==> src/rtl/designs_test_sequencer_if.sv <==
// Pad-side bundle between the test sequencer and the designs wrapper.
// The master end is the sequencer; the slave end is the wrapper/pads.
interface designs_test_sequencer_if;
    logic       i_test;
    logic [3:0] i_done;
    logic [3:0] i_pass;
    logic [3:0] o_enable;
    logic       o_design_rst;
    logic       o_busy;
    logic [4:0] o_result;

    modport master (
        input  i_test,
        input  i_done,
        input  i_pass,
        output o_enable,
        output o_design_rst,
        output o_busy,
        output o_result
    );

    modport slave (
        output i_test,
        output i_done,
        output i_pass,
        input  o_enable,
        input  o_design_rst,
        input  o_busy,
        input  o_result
    );
endinterface

==> src/rtl/designs_test_sequencer.sv <==
// Runs the four wrapped designs in turn: settle in reset, run to done or
// timeout, record pass flags. All outputs are registered.
module designs_test_sequencer #(
    parameter int SETTLE_CYCLES  = 4,
    parameter int TIMEOUT_CYCLES = 1000,
    parameter int CNT_W          = 16
) (
    input  logic i_clock,
    input  logic i_reset,
    designs_test_sequencer_if.master bus
);

    typedef enum logic [2:0] {
        IDLE, SETTLE, RUN, RECORD, DONE
    } state_e;

    localparam logic [CNT_W-1:0] SET_LAST = CNT_W'(SETTLE_CYCLES - 1);
    localparam logic [CNT_W-1:0] TO_LAST  = CNT_W'(TIMEOUT_CYCLES - 1);

    state_e           state_q, state_d;
    logic [1:0]       sync_q, sync_d;
    logic [1:0]       idx_q, idx_d;
    logic [CNT_W-1:0] cnt_q, cnt_d;
    logic             pass_q, pass_d;
    logic [4:0]       result_q, result_d;
    logic [3:0]       enable_q, enable_d;
    logic             drst_q, drst_d;
    logic             busy_q, busy_d;
    logic             test_s;

    assign test_s = sync_q[1];
    assign sync_d = {sync_q[0], bus.i_test};

    always_ff @(posedge i_clock or posedge i_reset) begin
        if (i_reset) begin
            state_q  <= IDLE;
            sync_q   <= '0;
            idx_q    <= '0;
            cnt_q    <= '0;
            pass_q   <= 1'b0;
            result_q <= '0;
            enable_q <= '0;
            drst_q   <= 1'b0;
            busy_q   <= 1'b0;
        end else begin
            state_q  <= state_d;
            sync_q   <= sync_d;
            idx_q    <= idx_d;
            cnt_q    <= cnt_d;
            pass_q   <= pass_d;
            result_q <= result_d;
            enable_q <= enable_d;
            drst_q   <= drst_d;
            busy_q   <= busy_d;
        end
    end

    always_comb begin
        state_d = state_q;
        idx_d   = idx_q;
        cnt_d   = cnt_q + CNT_W'(1);
        pass_d  = pass_q;
        unique case (state_q)
            IDLE: begin
                idx_d = '0;
                cnt_d = '0;
                if (test_s) state_d = SETTLE;
            end
            SETTLE: begin
                if (!test_s) begin
                    state_d = IDLE;
                    cnt_d   = '0;
                end else if (cnt_q == SET_LAST) begin
                    state_d = RUN;
                    cnt_d   = '0;
                end
            end
            RUN: begin
                // done is checked first so it beats a same-cycle timeout
                if (!test_s) begin
                    state_d = IDLE;
                    cnt_d   = '0;
                end else if (bus.i_done[idx_q]) begin
                    state_d = RECORD;
                    pass_d  = bus.i_pass[idx_q];
                    cnt_d   = '0;
                end else if (cnt_q == TO_LAST) begin
                    state_d = RECORD;
                    pass_d  = 1'b0;
                    cnt_d   = '0;
                end
            end
            RECORD: begin
                cnt_d = '0;
                if (!test_s) begin
                    state_d = IDLE;
                end else if (idx_q == 2'd3) begin
                    state_d = DONE;
                end else begin
                    state_d = SETTLE;
                    idx_d   = idx_q + 2'd1;
                end
            end
            DONE: begin
                cnt_d = '0;
                if (!test_s) state_d = IDLE;
            end
            default: begin
                state_d = IDLE;
                cnt_d   = '0;
            end
        endcase
    end

    always_comb begin
        enable_d = '0;
        drst_d   = 1'b0;
        busy_d   = 1'b0;
        result_d = result_q;
        if (state_q == RECORD) result_d[idx_q] = pass_q;
        unique case (state_d)
            SETTLE: begin
                enable_d = 4'b0001 << idx_d;
                drst_d   = 1'b1;
                busy_d   = 1'b1;
            end
            RUN, RECORD: begin
                enable_d = 4'b0001 << idx_d;
                busy_d   = 1'b1;
            end
            DONE:    result_d[4] = 1'b1;
            default: result_d = '0;
        endcase
    end

    assign bus.o_enable     = enable_q;
    assign bus.o_design_rst = drst_q;
    assign bus.o_busy       = busy_q;
    assign bus.o_result     = result_q;

endmodule

==> src/flat_wrapper.sv <==
// flat-port wrapper written by rule: the top's interface ports become plain ports
module designs_test_sequencer_flat 
#(
    parameter int SETTLE_CYCLES  = 4,
    parameter int TIMEOUT_CYCLES = 1000,
    parameter int CNT_W          = 16
)
  (i_clock, i_reset, bus_i_test, bus_i_done, bus_i_pass, bus_o_enable, bus_o_design_rst, bus_o_busy, bus_o_result);
  designs_test_sequencer_if bus_i ();
  input  logic i_clock;
  input  logic i_reset;
  input wire logic [$bits(bus_i.i_test)-1:0] bus_i_test;
  input wire logic [$bits(bus_i.i_done)-1:0] bus_i_done;
  input wire logic [$bits(bus_i.i_pass)-1:0] bus_i_pass;
  output wire logic [$bits(bus_i.o_enable)-1:0] bus_o_enable;
  output wire logic [$bits(bus_i.o_design_rst)-1:0] bus_o_design_rst;
  output wire logic [$bits(bus_i.o_busy)-1:0] bus_o_busy;
  output wire logic [$bits(bus_i.o_result)-1:0] bus_o_result;
  assign bus_i.i_test = bus_i_test;
  assign bus_i.i_done = bus_i_done;
  assign bus_i.i_pass = bus_i_pass;
  assign bus_o_enable = bus_i.o_enable;
  assign bus_o_design_rst = bus_i.o_design_rst;
  assign bus_o_busy = bus_i.o_busy;
  assign bus_o_result = bus_i.o_result;
  designs_test_sequencer #(.SETTLE_CYCLES(SETTLE_CYCLES), .TIMEOUT_CYCLES(TIMEOUT_CYCLES), .CNT_W(CNT_W)) u_core (.i_clock(i_clock), .i_reset(i_reset), .bus(bus_i));
endmodule
==> config.mk <==
export PLATFORM = asap7
export DESIGN_NAME = designs_test_sequencer_flat
export DESIGN_NICKNAME = d
export VERILOG_FILES = /design/src/rtl/designs_test_sequencer_if.sv /design/src/rtl/designs_test_sequencer.sv /design/src/flat_wrapper.sv
export SDC_FILE = /design/constraint.sdc
export NUM_CORES = 1
export LEC_CHECK = 0
export BUFFER_PORTS_ARGS = -buffer_cell BUFx2_ASAP7_75t_R
export CAP_MARGIN = 20
export CORE_UTILIZATION = 44
export CORNER = WC
export DETAILED_ROUTE_END_ITERATION = 8
export PLACE_DENSITY = 0.62
export SETUP_SLACK_MARGIN = 20.0
export SYNTH_ARGS = -nofsm -noshare
export SYNTH_HDL_FRONTEND = slang
export SYNTH_SLANG_ARGS = --single-unit
==> constraint.sdc <==
# times in ps, capacitances in fF
create_clock -name i_clock -period 638 [get_ports i_clock]
set_input_delay 31.9 -clock i_clock [delete_from_list [all_inputs] [get_ports i_clock]]
set_output_delay 31.9 -clock i_clock [all_outputs]
set_load 2 [all_outputs]
==> results of run 1 <==
-- cell type report --
| cell class | instances | area [um^2] |
|---|---|---|
| tie | 35 | 1.531 |
| timing repair buffer | 26 | 1.895 |
| sequential | 35 | 13.27 |
| clock buffer | 7 | 0.7436 |
| tap | 56 | 1.633 |
| clock inverter | 1 | 0.07290 |
| multi-input combinational | 109 | 11.37 |
| inverter | 27 | 1.196 |
| fill | 314 | 26.67 |
-- power groups by stage --
stage               registers (uW)  clock network, uW  logic (uW)
finish                        31.0               33.4        7.71
global route                  31.1               35.3        8.23
CTS                           31.0               34.3        7.74
detailed placement            32.1                  0        7.49
global placement              32.1                  0        7.48
floorplan                     31.7                  0        6.20
-- sequential cells by signal (all words and copies together) (netlist names) --
signal                   flops
u_core.bus.o_busy            1
u_core.bus.o_design_rst      1
u_core.bus.o_enable          4
u_core.bus.o_result          5
u_core.cnt_q                16
u_core.idx_q                 2
u_core.pass_q                1
u_core.state_q               3
u_core.sync_q                2
-- cell families (layout without fill, tap and decap cells) --
kind of cell | after synthesis | in the layout
buffers and inverters | 38 | 61
DFF | 35 | 35
AOI/OAI and AO/OA | 30 | 30
other | 1 | 35
xor gates and xnor gates | 4 | 4
and+or+nand+nor | 75 | 75
-- cells in the mapped netlist (all sizes together) (3+ instances only) --
cell | number | area (um^2)
DFFASRHQN | 35 | 13.27
INV | 27 | 1.181
AND3 | 18 | 1.575
NAND2 | 13 | 1.137
AND2 | 12 | 1.108
BUF | 11 | 0.8165
OA211 | 8 | 0.9331
OAI21 | 7 | 0.8165
OR3 | 7 | 0.6124
AND4 | 6 | 0.6124
OR2 | 6 | 0.6124
AO21 | 4 | 0.3499
NOR2 | 4 | 0.3499
OR4 | 4 | 0.4228
XOR2 | 4 | 0.6415
OA21 | 3 | 0.3062
OR5 | 3 | 0.3645
-- how the worst max path moves through the flow --
stage,from,to,slack [ps],cells after the start
finish,u_core.cnt_q[2],u_core.cnt_q[15],144,5
global route,u_core.idx_q[0],u_core.cnt_q[10],122,5
CTS,u_core.cnt_q[2],u_core.cnt_q[15],143,5
detailed placement,u_core.idx_q[0],u_core.cnt_q[8],151,5
global placement,u_core.cnt_q[2],u_core.cnt_q[15],149,5
floorplan,u_core.cnt_q[2],u_core.cnt_q[15],171,5
-- stage by stage --
step / total power, uW / utilization (%) / setup WS, ps / hold WS (ps) / cells
floorplan: 37.93 / - / 171.1 / 13.04 / 217
global placement: 39.54 / 52.55 / 149.4 / 38.93 / 285
detailed placement: 39.55 / 52.55 / 151.1 / 38.93 / 285
CTS: 73.09 / 54.32 / 142.8 / 4.343 / 296
global route: 74.58 / 54.32 / 121.8 / 5.867 / 296
finish: 72.13 / 54.32 / 144.4 / 3.854 / 296
-- critical path, delay by kind of cell (launching register included) --
family | cells | cell delay, ps
and+or+nand+nor | 4 | 280
xor gates and xnor gates | 1 | 54
DFF | 1 | 132
-- repair_timing --
action                                 4_1_cts  5_1_grt
endpoints found under the hold margin        1        0
setup endpoints to repair                    0        0
setup buffers                                0        0
hold buffers                                 3        0
-- routing by layer --
| layer | vias up | wire length [um] | share of wire (%) |
|---|---|---|---|
| M1 | 688 | - | - |
| M2 | 966 | 172 | 38 |
| M3 | 64 | 230 | 51 |
| M4 | 18 | 31 | 6.8 |
| M5 | 0 | 18 | 4.0 |
| M6 | 0 | 0 | 0 |
| M7 | - | 0 | 0 |
==> impl_metrics.yaml, run 1 <==
detailed_routing:
  wl_per_cell_um: 1.530
  routed_wirelength_um: 453
  first_pass_iters: 2
  viasPerCell: 5.865
  post-route-drc-count: 0
  vias: 1736
  ant_nets: 0
  drtIter0Drc: 38
clocking:
  cts_tree: "built"
  cts.repair.resized: 0
  clock_path_buffers: 2
  cts-root-buf: "BUFx2"
  cts_buffers: 5
  htree_levels: 2
  insertion_delay_ps: 78
  cts.clk_slew.worst_paths_ps: 53
  numClockSinks: 35
power_and_ir_drop:
  irDropWorstVdd_mv: 0.7427
  leakagePower_uw: 0.3165
  netSwitchingPower_uw: 22.82
  switching_share_pct: 31.64
  p_comb_share_pct: 10.7
  p_clk_share_pct: 46.3
  p_int_uw: 48.99
  power_density_mw_per_mm2: 2275
  seqPwrFrac_pct: 43.0
die:
  placementRows: 28
  die_h_um: 9.787
  die_area_um2: 95.79
  coreArea_um2: 58.38
  ios: 22
  start_util_pct: 45.70
  die-width_um: 9.787
worst_setup_path:
  r2r_setup_slack_ps: 144
  path_cells: "OR5x2 -> OR4x2 -> OR3x1 -> XOR2x2 -> AND2x4"
  cp-start-kind: "register"
  critical_path_class: "reg2reg"
  cp.required_ps: 689
  cp-end-kind: "register"
  reg2reg_depth: 5
  max_stage_delay_ps: 132
  cp.arrival_ps: 545
  slowest_stage: "DFFASRHQNx1"
  crit_fanout: 6
  r2r-start: "u_core.cnt_q[2]"
  r2r-end: "u_core.cnt_q[15]"
finish:
  drive_above_1_share_pct: 30.00
  final_cell_mix: "DFFASRHQNx1, TIEHIx1, BUFx2"
  syn_to_final_growth_pct: 18.85
  layout.nets: 250
  final_area_um2: 31.71
  antenna_cells: 0
sta:
  fin_setup_tns_ps: 0
  finClkSkew_ps: 7.366
  tightest_slew_ps: 233.3
  finalCriticalPeriod_ps: 493.6
  slew_headroom_pct: 27.08
  timing.final.crit_share_pct: 77.37
  hold_viol: 0
  rsz0062_at_grt: "no"
  max_freq_mhz: 2026
  finalSetupViolCount: 0
  slew_violations: 0
synthesis:
  synth_comb_area_leader: "simple AND/OR/NAND/NOR gates"
  ys.flop_type: "DFFASRHQNx1"
  ys_warn_count: 1
  yosys.area_share.simple_pct: 26.50
  syn_area_um2: 26.68
  ys_seq_area_share_pct: 49.73
  yosys.cell_types.count: 30
  synth_fa_ha_area_share_pct: 0
  synthXorXnorAreaFrac_pct: 2.404
  async_flop_share_pct: 100.0
  postSynthAreaPerCell_um2: 0.1458
  synth_compound_area_share_pct: 13.72
  synthCells: 183
  synth-seq-cells: 35
global_routing:
  grt_overflow: 0
  grt_pass1_wl_um: 739
  m4_usage_pct: 1.969
  top_usage_layer: "M3"
  grt_pass1_vias: 1645
  m3_usage_pct: 12.69
  grt.m2_usage_pct: 12.31
  grt_usage_pct: 6.043
  grt_max_degree: 36
placement:
  hpwl_um: 330.2
  io_buffer_count: 21
  gp_congestion: 0.5129
  place_area_um2: 30.68
min_path:
  hold_path_class: "in2async"
status:
  status: "completed"
flow_run:
  cap_viol_max_count: 0
(Power assumes the default switching activity.)
==> run 2: changes to the inputs <==
- PLACE_DENSITY: 0.62 -> 0.65
- clock period: 638 -> 430 ps (I/O delays scaled with it)
==> impl_metrics.yaml, run 2 (synthesis results as in run 1) <==
placement:
  place_ws_ps: 16.68
  dp_cells: 306
  io_buffer_count: 21
  gp_congestion: 0.5333
  hpwl_um: 354.8
worst_setup_path:
  r2r-end: "u_core.cnt_q[15]"
  cp-end-kind: "register"
  cp-start-kind: "register"
  reg2reg_depth: 5
  cp.arrival_ps: 472
  crit_fanout: 3
  cp.required_ps: 480
  r2r_setup_slack_ps: 8
  r2r-start: "u_core.cnt_q[4]"
  critical_path_class: "reg2reg"
clocking:
  clock_path_buffers: 2
  cts_buffers: 5
  numClockSinks: 35
  cts.clk_slew.worst_paths_ps: 48
  htree_levels: 2
  cts_tree: "built"
  insertion_delay_ps: 77
  cts-root-buf: "BUFx2"
sta:
  timing.final.crit_share_pct: 98.04
  tightest_slew_ps: 235.0
  hold_viol: 0
  timing.final.ws_setup_ps: 8.409
  rsz0062_at_grt: "yes"
  slew_violations: 0
  finalSetupViolCount: 0
  finClkSkew_ps: 8.132
  slew_headroom_pct: 26.56
  finalCriticalPeriod_ps: 421.6
  max_freq_mhz: 2372
finish:
  fillers: 321
  antenna_cells: 0
  final_cells: 322
  largest_reg_flops: 16
  final_common_cell: "BUFx2"
  drive_above_1_share_pct: 37.22
  seqCellArea_um2: 13.27
  top_register: "u_core.cnt_q"
  syn_to_final_growth_pct: 26.01
  final_cell_mix: "BUFx2, DFFASRHQNx1, TIEHIx1"
  layout.nets: 276
  multiInputGateArea_um2: 11.37
die:
  placementRows: 28
  ios: 22
  die_h_um: 9.787
  die_area_um2: 95.79
  die-width_um: 9.787
  coreArea_um2: 58.38
  start_util_pct: 45.70
min_path:
  min_to: "u_core.pass_q"
  hold_path_class: "in2reg"
  min_path_cells: 5
  hold_start: "bus_i_pass[1]"
detailed_routing:
  dr_wl_m4_um: 30
  ant_nets: 0
  post-route-drc-count: 0
  dr_wl_m3_um: 235
  first_pass_iters: 3
  viasPerCell: 5.752
  vias: 1852
  wl_per_cell_um: 1.435
  routed_wirelength_um: 462
  drtIter0Drc: 20
  drt-m2-wl_um: 180
flow_run:
  cap_viol_max_count: 0
global_routing:
  grt_pass1_wl_um: 752
  grt_max_degree: 36
  grt_overflow: 0
  grt_usage_pct: 6.157
  grt_pass1_vias: 1723
power_and_ir_drop:
  power_density_mw_per_mm2: 3057
  leakagePower_uw: 0.3564
  power.total_uw: 102.8
  irDropWorstVdd_mv: 0.7428
status:
  status: "completed"
run 2: cell count changes in the layout (fill, tap and decap cells not counted), sizes merged:
cell | previous run | this run
INV | 28 | 27
BUF | 33 | 60
run 2: critical path, cell delays in order, from the launching register on:
cell	delay [ps]
DFFASRHQNx1	100
OR5x2	94
OR4x2	71
OR3x1	51
XOR2x2	53
AND2x4	26
run 2: repair_timing:
item                                    CTS  global route
gates cloned                              0             1
endpoints found under the setup margin    8            13
endpoints found under the hold margin    36             0
hold buffers                              4             0
resized for setup                         0             3
pin swaps                                 0             1
setup buffers                             1             2
run 2: power breakdown:
group / switching (uW) / leakage, uW / internal (uW)
Clock: 23.4 / 0.0108 / 20.4
Sequential: 0.672 / 0.0668 / 44.8
Combinational: 7.87 / 0.279 / 5.33
Total: 31.9 / 0.356 / 70.5
run 2: layer usage:
layer	global-route usage [%]	share of wire [%]	vias up
M6	0	0	0
M7	0	0	-
M5	2.314	3.5	0
M4	2.137	6.5	20
M2	13.27	39	1027
M1	-	-	740
M3	12.40	51	65
run 2: metrics by stage:
stage | util, % | hold slack, ps | TNS [ps] | cell area [um^2]
floorplan | - | 2.643 | -29.97 | 28.18
global placement | 55.19 | 28.42 | 0 | 32.22
detailed placement | 55.19 | 28.41 | 0 | 32.22
CTS | 57.07 | 12.00 | 0 | 33.32
global route | 57.59 | 10.70 | 0 | 33.62
finish | 57.59 | 15.38 | 0 | 33.62
run 2: final cells by class:
class                           count  area share [%]
Sequential cell                    35           39.46
Timing Repair Buffer               52           11.58
Multi-Input combinational cell    109           33.82
Inverter                           27           3.599
Tap cell                           56           4.857
Clock buffer                        8           2.125
Tie cell                           35           4.553
run 2: worst max path at each step:
stage          cells past startpoint            start                to  slack [ps]
3_3_place_gp                       5  u_core.cnt_q[4]  u_core.cnt_q[15]          20
4_1_cts                            5  u_core.cnt_q[4]  u_core.cnt_q[15]           8
3_5_place_dp                       5  u_core.cnt_q[4]  u_core.cnt_q[15]          17
2_1_floorplan                      5  u_core.cnt_q[0]  u_core.cnt_q[15]         -30
5_1_grt                            5  u_core.cnt_q[4]  u_core.cnt_q[15]           4
6_report                           5  u_core.cnt_q[4]  u_core.cnt_q[15]           8
==> run 3: changes to the inputs <==
- CORE_ASPECT_RATIO: not set -> 0.7
- PLACE_DENSITY: 0.65 -> 0.62
- clock period: 430 -> 490 ps (I/O delays scaled with it)
==> impl_metrics.yaml, run 3 (synthesis results as in run 1) <==
detailed_routing:
  viasPerCell: 6.071
  first_pass_iters: 4
  wl_per_cell_um: 1.517
  ant_nets: 0
  drtIter0Drc: 24
  post-route-drc-count: 0
  routed_wirelength_um: 446
  vias: 1785
worst_setup_path:
  r2r-end: "u_core.cnt_q[15]"
  crit_buf_inv: 0
  crit_fanout: 4
  cp-end-kind: "register"
  r2r_setup_slack_ps: 32
  reg2reg_depth: 5
  critical_path_class: "reg2reg"
  path_cells: "OR5x2 -> OR4x2 -> OR3x1 -> XOR2x2 -> AND2x4"
  cp.arrival_ps: 508
  slowest_stage: "DFFASRHQNx1"
  max_stage_delay_ps: 116
  crit_start: "u_core.cnt_q[3]"
  crit_family: "simple AND/OR/NAND/NOR gates"
  cp-start-kind: "register"
  r2r-start: "u_core.cnt_q[3]"
  cp.required_ps: 540
power_and_ir_drop:
  power.total_uw: 93.45
  irDropWorstVdd_mv: 1.756
  leakagePower_uw: 0.3285
  power_density_mw_per_mm2: 2919
min_path:
  hold_start: "bus_i_test"
  hold_path_class: "in2reg"
  min_to: "u_core.sync_q[0]"
  min_path_cells: 4
die:
  die_area_um2: 96.28
  start_util_pct: 46.53
  placementRows: 23
  die_h_um: 8.515
  coreArea_um2: 57.34
  ios: 22
  die-width_um: 11.31
sta:
  hold_viol: 0
  fin_setup_tns_ps: 0
  finalSetupViolCount: 0
  timing.final.ws_setup_ps: 32.22
  timing.final.crit_share_pct: 93.42
  slew_violations: 0
  finalCriticalPeriod_ps: 457.8
  rsz0062_at_grt: "no"
  slew_headroom_pct: 28.40
  max_freq_mhz: 2184
  tightest_slew_ps: 229.1
  finClkSkew_ps: 7.605
clocking:
  cts_buffers: 5
  numClockSinks: 35
  cts-root-buf: "BUFx2"
  cts_tree: "built"
  clock_path_buffers: 2
  insertion_delay_ps: 77
  htree_levels: 2
  cts.clk_slew.worst_paths_ps: 52
  cts.repair.resized: 0
global_routing:
  grt_overflow: 0
  grt_pass1_wl_um: 723
  grt_max_degree: 36
  grt_usage_pct: 6.057
  grt_pass1_vias: 1568
finish:
  final_cell_mix: "BUFx2, DFFASRHQNx1, TIEHIx1"
  top_register: "u_core.cnt_q"
  final_common_cell: "BUFx2"
  antenna_cells: 0
  layout.nets: 258
  largest_reg_flops: 16
  post-route-util_pct: 55.84
  drive_above_1_share_pct: 32.26
  syn_to_final_growth_pct: 20.00
placement:
  io_buffer_count: 21
  hpwl_um: 333.7
  place_ws_ps: 41.15
  gp_congestion: 0.5404
flow_run:
  cap_viol_max_count: 0
status:
  status: "completed"
## run 3: area by class of cell
type	count	area, um^2
timing repair buffer	34	2.493
fill	321	25.33
clock inverter	1	0.07290
tie	35	1.531
sequential	35	13.27
inverter	27	1.196
clock buffer	7	0.7436
multi-input combinational	109	11.37
tap	46	1.341
## run 3: how the worst max path moves through the flow
stage	end	slack [ps]	cells past startpoint
floorplan	u_core.cnt_q[15]	23	5
global placement	u_core.cnt_q[15]	47	5
detailed placement	u_core.cnt_q[15]	41	5
CTS	u_core.cnt_q[15]	32	5
global route	u_core.cnt_q[15]	23	5
finish	u_core.cnt_q[15]	32	5
## run 3: tightest hold or removal path, stage by stage
cell,delay (ps)
BUFx2,23
BUFx2,26
BUFx2,26
BUFx2,26
## run 3: layer usage
| metal | routed length, um | part of all wire (%) | GRT usage, % | vias to the layer above |
|---|---|---|---|---|
| M7 | 0 | 0 | 0 | - |
| M5 | 14 | 3.1 | 1.473 | 0 |
| M3 | 185 | 41 | 9.979 | 91 |
| M6 | 0 | 0 | 0 | 0 |
| M4 | 43 | 9.6 | 2.693 | 17 |
| M2 | 202 | 45 | 15.81 | 973 |
| M1 | - | - | - | 704 |
## run 3: repair_timing
item                      in CTS  in global routing
hold buffers                   4                  0
setup buffers                  0                  0
hold endpoints to repair      12                  0
## run 3: stage by stage
stage               instances  hold slack [ps]  cell area, um^2
floorplan                 217            5.643            28.17
global placement          282            31.28            30.91
detailed placement        282            31.47            30.91
CTS                       294            14.18            32.02
global route              294            10.57            32.02
finish                    294            17.29            32.02
## run 3: power by group
| part | leakage (uW) | switching (uW) | internal, uW |
|---|---|---|---|
| Sequential | 0.0668 | 0.735 | 39.3 |
| Combinational | 0.248 | 6.45 | 3.96 |
| Clock | 0.0133 | 21.8 | 20.9 |
| Total | 0.329 | 29.0 | 64.1 |
